## config.mk

```make
export PLATFORM = ihp-sg13g2
export DESIGN_NAME = apb_req_arbiter_flat
export DESIGN_NICKNAME = d
export VERILOG_FILES = /design/src/rtl/apb_req_arbiter_if.sv /design/src/rtl/apb_req_arbiter.sv /design/src/flat_wrapper.sv
export SDC_FILE = /design/constraint.sdc
export NUM_CORES = 1
export LEC_CHECK = 0
export ABC_AREA = 0
export BUFFER_PORTS_ARGS = -buffer_cell sg13g2_buf_2
export CAP_MARGIN = 10
export CELL_PAD_IN_SITES_DETAIL_PLACEMENT = 0
export CELL_PAD_IN_SITES_GLOBAL_PLACEMENT = 1
export CORE_ASPECT_RATIO = 0.9
export CORE_MARGIN = 25
export CORE_UTILIZATION = 35
export CTS_CLUSTER_DIAMETER = 100
export DETAILED_ROUTE_END_ITERATION = 8
export PLACE_DENSITY = 0.8
export SYNTH_ARGS = -nofsm -noshare
export SYNTH_HDL_FRONTEND = slang
export SYNTH_SLANG_ARGS = --single-unit
export TNS_END_PERCENT = 20
```

## constraint.sdc

```tcl
create_clock -name clk -period 1.4 [get_ports clk]
set_input_delay 0.21 -clock clk [delete_from_list [all_inputs] [get_ports clk]]
set_output_delay 0.21 -clock clk [all_outputs]
set_load 0.01 [all_outputs]
```

## src/rtl/apb_req_arbiter_if.sv

```systemverilog
// apb_req_arbiter_if
// Groups the requester-side and APB-side signals of apb_req_arbiter.
//   Requester side : req_valid, req_wr, req_addr, req_wdata  (to arbiter)
//                    req_done, req_err, req_rdata, busy, grant_id (from arbiter)
//   APB side       : sel, enable, write, addr, wdata           (from arbiter)
//                    ready, slverr, rdata                       (to arbiter)
// Modports:
//   master : the arbiter itself (it is the APB master)
//   slave  : the environment (requesters plus APB completer)
//
// Handshake semantics: a requester raises req_valid with stable operands and
// holds them until it sees its req_done bit; the arbiter drives the APB
// SETUP (sel=1, enable=0) then ACCESS (sel=1, enable=1) phases, and a
// transfer completes on the first ACCESS cycle with ready=1 or is aborted
// after the configured number of ACCESS wait cycles.
interface apb_req_arbiter_if #(
  parameter int NUM_REQ    = 4,
  parameter int ADDR_WIDTH = 32,
  parameter int DATA_WIDTH = 32
);
  localparam int GW = (NUM_REQ > 1) ? $clog2(NUM_REQ) : 1;

  // Requester side
  logic [NUM_REQ-1:0]            req_valid;
  logic [NUM_REQ-1:0]            req_wr;
  logic [NUM_REQ*ADDR_WIDTH-1:0] req_addr;
  logic [NUM_REQ*DATA_WIDTH-1:0] req_wdata;
  logic [NUM_REQ-1:0]            req_done;
  logic                          req_err;
  logic [DATA_WIDTH-1:0]         req_rdata;
  logic                          busy;
  logic [GW-1:0]                 grant_id;

  // APB side
  logic                          sel;
  logic                          enable;
  logic                          write;
  logic [ADDR_WIDTH-1:0]         addr;
  logic [DATA_WIDTH-1:0]         wdata;
  logic                          ready;
  logic                          slverr;
  logic [DATA_WIDTH-1:0]         rdata;

  modport master (
    input  req_valid, req_wr, req_addr, req_wdata, ready, slverr, rdata,
    output req_done, req_err, req_rdata, busy, grant_id,
           sel, enable, write, addr, wdata
  );

  modport slave (
    output req_valid, req_wr, req_addr, req_wdata, ready, slverr, rdata,
    input  req_done, req_err, req_rdata, busy, grant_id,
           sel, enable, write, addr, wdata
  );
endinterface

```

## src/rtl/apb_req_arbiter.sv

```systemverilog
// apb_req_arbiter
// Round-robin arbiter and APB transfer sequencer: up to NUM_REQ local
// requesters share one APB master port. The block picks one requester per
// IDLE decision, runs SETUP/ACCESS, returns a one-hot completion pulse with
// status and read data, and aborts transfers whose completer never answers.
// Ports:
//   clk         : clock, all logic on the rising edge
//   rst         : synchronous active-high reset
//   bus         : apb_req_arbiter_if.master (requester + APB signals)
//   o_dbg_state : current FSM state (0 IDLE, 1 SETUP, 2 ACCESS)
// All outputs are registered.
module apb_req_arbiter #(
  parameter int NUM_REQ    = 4,
  parameter int ADDR_WIDTH = 32,
  parameter int DATA_WIDTH = 32,
  parameter int TIMEOUT    = 16
) (
  input  logic                     clk,
  input  logic                     rst,
  apb_req_arbiter_if.master        bus,
  output logic [1:0]               o_dbg_state
);

  localparam int GW = (NUM_REQ > 1) ? $clog2(NUM_REQ) : 1;
  // The counter only needs to reach TIMEOUT-1.
  localparam int CW = (TIMEOUT > 1) ? $clog2(TIMEOUT) : 1;

  typedef enum logic [1:0] {
    ST_IDLE   = 2'd0,
    ST_SETUP  = 2'd1,
    ST_ACCESS = 2'd2
  } state_t;

  state_t                r_state,      w_state;
  logic                  r_sel,        w_sel;
  logic                  r_enable,     w_enable;
  logic                  r_write,      w_write;
  logic [ADDR_WIDTH-1:0] r_addr,       w_addr;
  logic [DATA_WIDTH-1:0] r_wdata,      w_wdata;
  logic [NUM_REQ-1:0]    r_req_done,   w_req_done;
  logic                  r_req_err,    w_req_err;
  logic [DATA_WIDTH-1:0] r_req_rdata,  w_req_rdata;
  logic                  r_busy,       w_busy;
  logic [GW-1:0]         r_grant_id,   w_grant_id;
  logic [GW-1:0]         r_last_grant, w_last_grant;
  logic [CW-1:0]         r_wait_cnt,   w_wait_cnt;

  logic [NUM_REQ-1:0]    w_eligible;
  logic                  w_hi_found, w_lo_found, w_found;
  logic [GW-1:0]         w_hi_pick,  w_lo_pick,  w_pick;
  logic                  w_timeout_hit;

  // Round-robin pick: the lowest eligible index above last_grant wins; if
  // there is none, wrap to the lowest eligible index at or below it. The
  // descending scan leaves the lowest index of each region in its pick.
  // The requester pulsing done this cycle is masked so a finished request
  // that has not yet dropped req_valid is not granted again.
  always_comb begin
    w_eligible = bus.req_valid & ~r_req_done;
    w_hi_found = 1'b0;
    w_lo_found = 1'b0;
    w_hi_pick  = '0;
    w_lo_pick  = '0;
    for (int j = NUM_REQ - 1; j >= 0; j--) begin
      if (w_eligible[j]) begin
        if (GW'(j) > r_last_grant) begin
          w_hi_found = 1'b1;
          w_hi_pick  = GW'(j);
        end else begin
          w_lo_found = 1'b1;
          w_lo_pick  = GW'(j);
        end
      end
    end
    w_found = w_hi_found | w_lo_found;
    w_pick  = w_hi_found ? w_hi_pick : w_lo_pick;
  end

  assign w_timeout_hit = (TIMEOUT != 0) && (r_wait_cnt == CW'(TIMEOUT - 1));

  // Next-state and next-output logic. Operand registers (write/addr/wdata)
  // and req_rdata hold by default so they keep their last values between
  // transfers.
  always_comb begin
    w_state      = r_state;
    w_sel        = r_sel;
    w_enable     = r_enable;
    w_write      = r_write;
    w_addr       = r_addr;
    w_wdata      = r_wdata;
    w_req_done   = '0;
    w_req_err    = 1'b0;
    w_req_rdata  = r_req_rdata;
    w_grant_id   = r_grant_id;
    w_last_grant = r_last_grant;
    w_wait_cnt   = r_wait_cnt;

    case (r_state)
      ST_IDLE: begin
        w_sel    = 1'b0;
        w_enable = 1'b0;
        if (w_found) begin
          w_state      = ST_SETUP;
          w_sel        = 1'b1;
          w_write      = bus.req_wr[w_pick];
          w_addr       = bus.req_addr[w_pick*ADDR_WIDTH +: ADDR_WIDTH];
          w_wdata      = bus.req_wdata[w_pick*DATA_WIDTH +: DATA_WIDTH];
          w_grant_id   = w_pick;
          w_last_grant = w_pick;
          w_wait_cnt   = '0;
        end
      end

      ST_SETUP: begin
        w_state  = ST_ACCESS;
        w_sel    = 1'b1;
        w_enable = 1'b1;
      end

      ST_ACCESS: begin
        if (bus.ready) begin
          w_state                = ST_IDLE;
          w_sel                  = 1'b0;
          w_enable               = 1'b0;
          w_req_done[r_grant_id] = 1'b1;
          w_req_err              = bus.slverr;
          if (!r_write) begin
            // Errored reads return zero rather than whatever the bus carried.
            w_req_rdata = bus.slverr ? '0 : bus.rdata;
          end
        end else if (w_timeout_hit) begin
          w_state                = ST_IDLE;
          w_sel                  = 1'b0;
          w_enable               = 1'b0;
          w_req_done[r_grant_id] = 1'b1;
          w_req_err              = 1'b1;
          if (!r_write) begin
            w_req_rdata = '0;
          end
        end else if (TIMEOUT != 0) begin
          w_wait_cnt = r_wait_cnt + CW'(1);
        end
      end

      default: begin
        w_state  = ST_IDLE;
        w_sel    = 1'b0;
        w_enable = 1'b0;
      end
    endcase

    w_busy = (w_state != ST_IDLE);
  end

  // State register. last_grant resets to NUM_REQ-1 so requester 0 wins the
  // first decision after reset.
  always_ff @(posedge clk) begin
    if (rst) begin
      r_state      <= ST_IDLE;
      r_sel        <= 1'b0;
      r_enable     <= 1'b0;
      r_write      <= 1'b0;
      r_addr       <= '0;
      r_wdata      <= '0;
      r_req_done   <= '0;
      r_req_err    <= 1'b0;
      r_req_rdata  <= '0;
      r_busy       <= 1'b0;
      r_grant_id   <= '0;
      r_last_grant <= GW'(NUM_REQ - 1);
      r_wait_cnt   <= '0;
    end else begin
      r_state      <= w_state;
      r_sel        <= w_sel;
      r_enable     <= w_enable;
      r_write      <= w_write;
      r_addr       <= w_addr;
      r_wdata      <= w_wdata;
      r_req_done   <= w_req_done;
      r_req_err    <= w_req_err;
      r_req_rdata  <= w_req_rdata;
      r_busy       <= w_busy;
      r_grant_id   <= w_grant_id;
      r_last_grant <= w_last_grant;
      r_wait_cnt   <= w_wait_cnt;
    end
  end

  assign bus.sel       = r_sel;
  assign bus.enable    = r_enable;
  assign bus.write     = r_write;
  assign bus.addr      = r_addr;
  assign bus.wdata     = r_wdata;
  assign bus.req_done  = r_req_done;
  assign bus.req_err   = r_req_err;
  assign bus.req_rdata = r_req_rdata;
  assign bus.busy      = r_busy;
  assign bus.grant_id  = r_grant_id;
  assign o_dbg_state   = r_state;

endmodule

```

## src/flat_wrapper.sv

```systemverilog
// flat-port wrapper written by rule: the top's interface ports become plain ports
module apb_req_arbiter_flat 
#(
  parameter int NUM_REQ    = 4,
  parameter int ADDR_WIDTH = 32,
  parameter int DATA_WIDTH = 32,
  parameter int TIMEOUT    = 16
)
  (clk, rst, o_dbg_state, bus_req_valid, bus_req_wr, bus_req_addr, bus_req_wdata, bus_ready, bus_slverr, bus_rdata, bus_req_done, bus_req_err, bus_req_rdata, bus_busy, bus_grant_id, bus_sel, bus_enable, bus_write, bus_addr, bus_wdata);
  apb_req_arbiter_if #(.NUM_REQ(NUM_REQ), .ADDR_WIDTH(ADDR_WIDTH), .DATA_WIDTH(DATA_WIDTH)) bus_i ();
  input  logic clk;
  input  logic rst;
  output logic [1:0] o_dbg_state;
  input wire logic [$bits(bus_i.req_valid)-1:0] bus_req_valid;
  input wire logic [$bits(bus_i.req_wr)-1:0] bus_req_wr;
  input wire logic [$bits(bus_i.req_addr)-1:0] bus_req_addr;
  input wire logic [$bits(bus_i.req_wdata)-1:0] bus_req_wdata;
  input wire logic [$bits(bus_i.ready)-1:0] bus_ready;
  input wire logic [$bits(bus_i.slverr)-1:0] bus_slverr;
  input wire logic [$bits(bus_i.rdata)-1:0] bus_rdata;
  output wire logic [$bits(bus_i.req_done)-1:0] bus_req_done;
  output wire logic [$bits(bus_i.req_err)-1:0] bus_req_err;
  output wire logic [$bits(bus_i.req_rdata)-1:0] bus_req_rdata;
  output wire logic [$bits(bus_i.busy)-1:0] bus_busy;
  output wire logic [$bits(bus_i.grant_id)-1:0] bus_grant_id;
  output wire logic [$bits(bus_i.sel)-1:0] bus_sel;
  output wire logic [$bits(bus_i.enable)-1:0] bus_enable;
  output wire logic [$bits(bus_i.write)-1:0] bus_write;
  output wire logic [$bits(bus_i.addr)-1:0] bus_addr;
  output wire logic [$bits(bus_i.wdata)-1:0] bus_wdata;
  assign bus_i.req_valid = bus_req_valid;
  assign bus_i.req_wr = bus_req_wr;
  assign bus_i.req_addr = bus_req_addr;
  assign bus_i.req_wdata = bus_req_wdata;
  assign bus_i.ready = bus_ready;
  assign bus_i.slverr = bus_slverr;
  assign bus_i.rdata = bus_rdata;
  assign bus_req_done = bus_i.req_done;
  assign bus_req_err = bus_i.req_err;
  assign bus_req_rdata = bus_i.req_rdata;
  assign bus_busy = bus_i.busy;
  assign bus_grant_id = bus_i.grant_id;
  assign bus_sel = bus_i.sel;
  assign bus_enable = bus_i.enable;
  assign bus_write = bus_i.write;
  assign bus_addr = bus_i.addr;
  assign bus_wdata = bus_i.wdata;
  apb_req_arbiter #(.NUM_REQ(NUM_REQ), .ADDR_WIDTH(ADDR_WIDTH), .DATA_WIDTH(DATA_WIDTH), .TIMEOUT(TIMEOUT)) u_core (.clk(clk), .rst(rst), .bus(bus_i), .o_dbg_state(o_dbg_state));
endmodule
```

==> metrics.md, run 1 <==
| Metric | Value |
|---|---|
| Min Hold Slack | `0.03750 ns` |
| Pre-Repair DR Iteration Count | `4` |
| Yosys top cell by area | `dfrbpq_1` |
| Placeable core area | `34140 µm²` |
| Pwr/cell area | `627.4 nW/µm²` |
| Slew at the pin closest to its max-slew limit | `0.2145 ns` |
| Finished Cell Area | `19490 µm²` |
| IO Pins | `409` |
| Number of global-route vias before repair | `7709` |
| DR WL Metal4 | `592 µm` |
| Die area | `56220 µm²` |
| Critical Path AT | `1.60 ns` |
| Pwr Total | `12.23 mW` |
| Total track usage | `0.09423` |
| VDD IR max | `17460 µV` |
| Synth top area cells | `dfrbpq_1 46%, nand2_1 9.8%, mux2_1 9.6%, a21oi_1 7.6%, a22oi_1 6.1%` |
| Initial drt markers | `298` |
| Top-area cell type share of the netlist area | `0.4602` |
| Reg clk slew, reported paths | `0.02 ns` |
| Post-Syn Instances | `739` |
| Tapcells | `0` |
| Post-synth top cells | `166 x nand2_1, 115 x dfrbpq_1, 103 x a21oi_1, 69 x a22oi_1, 65 x mux2_1` |
| CTS sink cnt | `115` |
| Slew HR | `0.9145` |
| Sequential element share of the synthesized area | `0.4602` |
| Initial Util | `0.3587` |
| Share of cells above drive strength 1 | `0.3990` |
| Final hold viol count | `0` |
| Cts bufs inserted | `49` |
| Die X-Extent | `247.2 µm` |
| Max-fanout violation count | `1` |
| GR Overflow Total | `0` |
| Failing checks | `max-fanout violations` |
| Gp weighted congestion | `0.6277` |
| Avg Synthesized Cell Area | `16.57 µm²` |
| Top-count cell post-synth | `nand2_1` |
| Initial antenna violation count | `0` |
| WS Path Type | `reg2reg` |
| Largest net degree at the start of global routing | `17` |
| Hpwl dp | `35360 µm` |
| Longest Clk Path Bufs | `3` |
| Kind of end point of the critical path | `flop` |
| Final period util | `0.9698` |
| RSZ-0062 raised after global routing | `true` |
| Setup crit start kind | `flop` |
| Cell area after synthesis | `12250 µm²` |
| Worst-path maximum fanout | `8` |
| Final wirelength | `42000 µm` |
| Vias | `7186` |
| Fin nets | `1695` |
| DRC Markers | `0` |
| Antenna diodes | `0` |
| CTS tree | `built` |
| Metal3 routed WL | `19670 µm` |
| Main flop type after synthesis | `dfrbpq_1` |
| Hold Path Class | `in2reg` |
| Worst EP required | `1.65 ns` |
| Leakage power | `1066 nW` |
| Final ANT Viol Nets | `0` |
| Mean routed wirelength per cell | `29.87 µm` |
| Post-DR vias/cell | `5.111` |
| Max-slew violations | `0` |
| Final setup fails | `0` |
| Root buffer cell | `buf_8` |
| Htree depth | `5` |
| Die Y | `227.5 µm` |
| Routed length on Metal2 | `21740 µm` |
| #FFs+latches synth | `115` |
| First-pass GRT wire length | `58350 µm` |
| IO Port Bufs | `408` |
| Clock latency on the worst-skew pair | `0.37 ns` |
| P&R area growth vs syn | `59.15%` |
| FP Rows | `46` |
| Max-cap violations | `0` |
| Peak Freq | `736.5 MHz` |
| Status | `finished with violations` |
| Final min period | `1.358 ns` |
| Worst Skew | `0.008298 ns` |
| Yosys warns | `1` |
| Yosys cell types | `31` |
| Dpl cell area | `17310 µm²` |
| Top sig layer | `Metal4` |
## flip-flops by register name, indices dropped and copies added, names as in the netlist
| signal | cells |
|---|---|
| u_core.bus.addr | 32 |
| u_core.bus.busy | 1 |
| u_core.bus.enable | 1 |
| u_core.bus.grant_id | 2 |
| u_core.bus.req_done | 4 |
| u_core.bus.req_err | 1 |
| u_core.bus.req_rdata | 32 |
| u_core.bus.sel | 1 |
| u_core.bus.wdata | 32 |
| u_core.bus.write | 1 |
| u_core.o_dbg_state | 2 |
| u_core.r_last_grant | 2 |
| u_core.r_wait_cnt | 4 |
## layer usage
| metal | vias to the layer above | global-route usage |
|---|---|---|
| Metal4 | 0 | 0.001084 |
| Metal2 | 3237 | 0.2192 |
| Metal1 | 3866 | - |
| Metal5 | - | 0 |
| Metal3 | 83 | 0.1624 |
## worst paths after layout
kind	slack, ns	endpoint	cells after the start	start
max	0.04	u_core.bus.addr[10]	9	u_core.bus.req_done[0]
min	0.04	u_core.bus.req_rdata[24]	3	bus_rdata[24]
max reg2reg	0.04	u_core.bus.addr[10]	9	u_core.bus.req_done[0]
min reg2reg	0.29	u_core.bus.req_rdata[25]	2	u_core.bus.req_rdata[25]
## cell families after synthesis
group           count (synthesis)  share of synthesized area
simple gates                  311                     0.2183
compound gates                181                     0.1470
flops                         115                     0.4602
mux                            65                    0.09633
buf+inv                        65                    0.07647
xor+xnor                        1                   0.001186
other cells                     1                  0.0005928
## power by group
part           internal [mW]  switching (mW)  total [mW]
Combinational           1.30            1.08        2.38
Clock                   3.41            1.35        4.75
Sequential              4.96           0.137        5.09
Total                   9.66            2.56        12.2
## area by class of cell
cell class	count	area, µm²
fillers	1945	14650
repair buffers	551	5690
flip-flops and latches	115	5639
tie cells	115	834.6
multi-input cells	558	5723
inverters	5	27.22
clock buffers	49	1504
clock inverters	13	70.76
## timing repair
item / CTS / global route
setup buffers: 1 / 10
gates resized for setup: 3 / 31
endpoints found under the hold margin: 16 / 0
pin swaps: 0 / 11
hold buffers: 16 / 0
setup endpoints to repair: 9 / 78
## worst max-delay path, cell delays in order (launching register included)
cell	delay, ns
dfrbpq_2	0.18
nand2b_2	0.10
a221oi_1	0.19
nand2b_2	0.16
buf_8	0.11
buf_8	0.10
buf_16	0.08
mux2_1	0.16
a22oi_1	0.10
nand2b_1	0.07
## per-stage QoR
stage               instances  worst slack [ns]  utilization  setup TNS [ns]
floorplan                 853            0.1311            -               0
global placement         1316          -0.02019       0.5069         -0.4161
detailed placement       1317           -0.1533       0.5071          -1.096
CTS                      1396          0.007259       0.5613               0
global route             1406          -0.05367       0.5709          -1.331
finish                   1406           0.04230       0.5709               0
## cell usage in the layout (no fill, tap or decap), types with 2 or more instances in the layout
master	count
a22oi_1	69
dlygate4sd3_1	16
a221oi_1	3
a21oi_2	9
buf_2	422
buf_16	24
mux2_1	65
tiehi	115
a21oi_1	96
o21ai_1	2
dfrbpq_1	112
nand3_1	34
and2_1	5
inv_1	18
a21o_1	2
and3_1	3
nor3_1	4
nor2b_2	2
nor2b_1	4
nor2_1	9
buf_1	67
nand2b_1	51
nand2b_2	28
nand2_1	166
buf_8	55
buf_4	16
dfrbpq_2	3
Power figures use the tool's default switching activity.
==> run 2, diff against run 1 <==
--- a/config.mk
+++ b/config.mk
@@ -16,6 +16,7 @@
 export CTS_CLUSTER_DIAMETER = 100
 export DETAILED_ROUTE_END_ITERATION = 8
 export PLACE_DENSITY = 0.8
+export RECOVER_POWER = 50
 export SYNTH_ARGS = -nofsm -noshare
 export SYNTH_HDL_FRONTEND = slang
 export SYNTH_SLANG_ARGS = --single-unit
==> metrics.md, run 2 (synthesis results as in run 1) <==
| Metric | Value |
|---|---|
| Cts bufs inserted | `49 (unchanged)` |
| Slew at the pin closest to its max-slew limit | `0.2183 ns (+0.003834 ns)` |
| Tapcells | `0 (unchanged)` |
| Leakage power | `1064 nW (-0.21%)` |
| Final wirelength | `41980 µm (about the same)` |
| Clk pwr share | `0.391 (+0.002)` |
| Reg clk slew, reported paths | `0.02 ns (about the same)` |
| Setup tns final | `0 ns (unchanged)` |
| Peak Freq | `736.6 MHz (about the same)` |
| Clock latency on the worst-skew pair | `0.37 ns (about the same)` |
| Status | `finished with violations` |
| RSZ-0062 raised after global routing | `true` |
| CTS sink cnt | `115 (unchanged)` |
| Mean routed wirelength per cell | `29.86 µm (about the same)` |
| Fill cells | `1990 (+2.3%)` |
| Worst Skew | `0.01247 ns (+0.004170 ns)` |
| Antenna diodes | `0 (unchanged)` |
| Commonest non-fill, non-tap cell in the layout | `buf_2` |
| Critical Path AT | `1.60 ns (about the same)` |
| Max-slew violations | `0 (unchanged)` |
| Critical path, cell by cell | `nand2b_2 -> a221oi_1 -> nand2b_2 -> buf_8 -> buf_8 -> buf_16 -> mux2_1 -> a22oi_1 -> nand2b_1` |
| Kind of end point of the critical path | `flop` |
| Placeable core area | `34140 µm² (unchanged)` |
| Final ANT Viol Nets | `0 (unchanged)` |
| DP Cell Count | `1317 (unchanged)` |
| First-pass GRT wire length | `58350 µm (unchanged)` |
| Cell Count, Final, Fillers Out | `1406 (unchanged)` |
| Worst-path maximum fanout | `8 (unchanged)` |
| CTS tree | `built` |
| Switch Pwr | `2.560 mW (-0.12%)` |
| Failing checks | `max-fanout violations` |
| Hold Path Class | `in2reg` |
| Cell Int Power | `9.602 mW (-0.62%)` |
| Setup crit start kind | `flop` |
| Min Hold Slack | `0.03726 ns (-0.0002390 ns)` |
| Number of global-route vias before repair | `7709 (unchanged)` |
| Max stage delay on crit path | `0.19 ns (about the same)` |
| Initial Util | `0.3587 (unchanged)` |
| Initial drt markers | `270 (-9.4%)` |
| Final min period | `1.358 ns (-0.00007700 ns)` |
| Worst EP required | `1.64 ns (about the same)` |
| Pwr Total | `12.16 mW (-0.52%)` |
| IO Pins | `409 (unchanged)` |
| Initial antenna violation count | `0 (unchanged)` |
| VDD IR max | `17560 µV (+0.56%)` |
| Longest Clk Path Bufs | `3 (unchanged)` |
| Flop pwr share | `0.418 (about the same)` |
| Most frequent cells in the layout | `330 x buf_2, 166 x nand2_1, 159 x buf_1` |
| Root buffer cell | `buf_8` |
| Final setup fails | `0 (unchanged)` |
| Die X-Extent | `247.2 µm (unchanged)` |
| Largest net degree at the start of global routing | `17 (unchanged)` |
| FP Rows | `46 (unchanged)` |
| Final hold viol count | `0 (unchanged)` |
| Share of cells above drive strength 1 | `0.3336 (-0.06543)` |
| Post-DR vias/cell | `5.119 (+0.17%)` |
| Pwr/cell area | `629.5 nW/µm² (+0.34%)` |
| Max-fanout violation count | `1 (unchanged)` |
| GR Overflow Total | `0 (unchanged)` |
| Pre-Repair DR Iteration Count | `4 (unchanged)` |
| Total track usage | `0.09423 (unchanged)` |
| Hpwl dp | `35360 µm (unchanged)` |
| WS Path Type | `reg2reg` |
| Die Y | `227.5 µm (unchanged)` |
| Vias | `7198 (+0.17%)` |
| Final period util | `0.9697 (about the same)` |
| IO Port Bufs | `408 (unchanged)` |
| Combinational share of power | `0.191 (-0.004)` |
| P&R area growth vs syn | `57.79%` |
| Slew HR | `0.9129 (-0.001529)` |
| Sw frac | `0.2105 (+0.0008363)` |
| Die area | `56220 µm² (unchanged)` |
| Htree depth | `5 (unchanged)` |
| Fin nets | `1695 (unchanged)` |
| Max-cap violations | `0 (unchanged)` |
| Max stage delay cell, worst path | `a221oi_1` |
| Gp weighted congestion | `0.6277 (unchanged)` |
| DRC Markers | `0 (unchanged)` |
| Reg-to-reg slack, setup | `0.04 ns (about the same)` |
run 2: cell count changes in the layout (fill, tap and decap cells not counted):
| cell | change |
|---|---|
| buf_1 | +92 |
| buf_2 | -92 |
run 2: repair_timing:
item                                    CTS  global route
hold buffers                             16             0
endpoints found under the setup margin    9            78
setup buffers                             1            10
resized for setup                         3            31
pin swaps                                 0            11
hold endpoints to repair                 16             0
run 2: critical path: cells and delay by family, from the launching register on:
family	cells	cell delay, ns
flops	1	0.18
buf+inv	3	0.29
compound gates	2	0.29
mux	1	0.16
simple gates	3	0.33
run 2: layout make-up:
class	instances	area [µm²]	share of cell area
clock inverters	13	70.76	0.003662
repair buffers	551	5523	0.2858
multi-input cells	558	5723	0.2962
tie cells	115	834.6	0.04320
inverters	5	27.22	0.001409
flip-flops and latches	115	5639	0.2919
clock buffers	49	1504	0.07785
run 2: power by group through the flow:
stage / Combinational (mW) / Sequential (mW) / Clock [mW]
4_1_cts: 2.28 / 5.10 / 4.82
5_1_grt: 2.50 / 5.12 / 5.01
3_5_place_dp: 2.24 / 5.13 / 0
3_3_place_gp: 2.22 / 5.11 / 0
6_report: 2.32 / 5.09 / 4.75
2_1_floorplan: 1.16 / 5.17 / 0
run 2: stage by stage:
step           area, µm²  worst slack [ns]  utilization
3_5_place_dp       17310           -0.1533       0.5071
6_report           19320           0.04238       0.5660
3_3_place_gp       17300          -0.02019       0.5069
5_1_grt            19320          -0.05367       0.5660
4_1_cts            19160          0.007259       0.5613
2_1_floorplan      13070            0.1311            -
run 2: final timing paths:
kind / start / end / depth (start not counted)
worst max-delay path: u_core.bus.req_done[0] / u_core.bus.addr[10] / 9
worst min-delay path: bus_rdata[24] / u_core.bus.req_rdata[24] / 3
worst max register to register: u_core.bus.req_done[0] / u_core.bus.addr[10] / 9
worst min register to register: u_core.bus.req_rdata[19] / u_core.bus.req_rdata[19] / 2
run 2: layer usage:
metal / up-vias / global-route usage / wire length [µm]
Metal1: 3861 / - / -
Metal3: 89 / 0.1624 / 19690
Metal2: 3248 / 0.2192 / 21570
Metal5: - / 0 / 0
Metal4: 0 / 0.001084 / 718
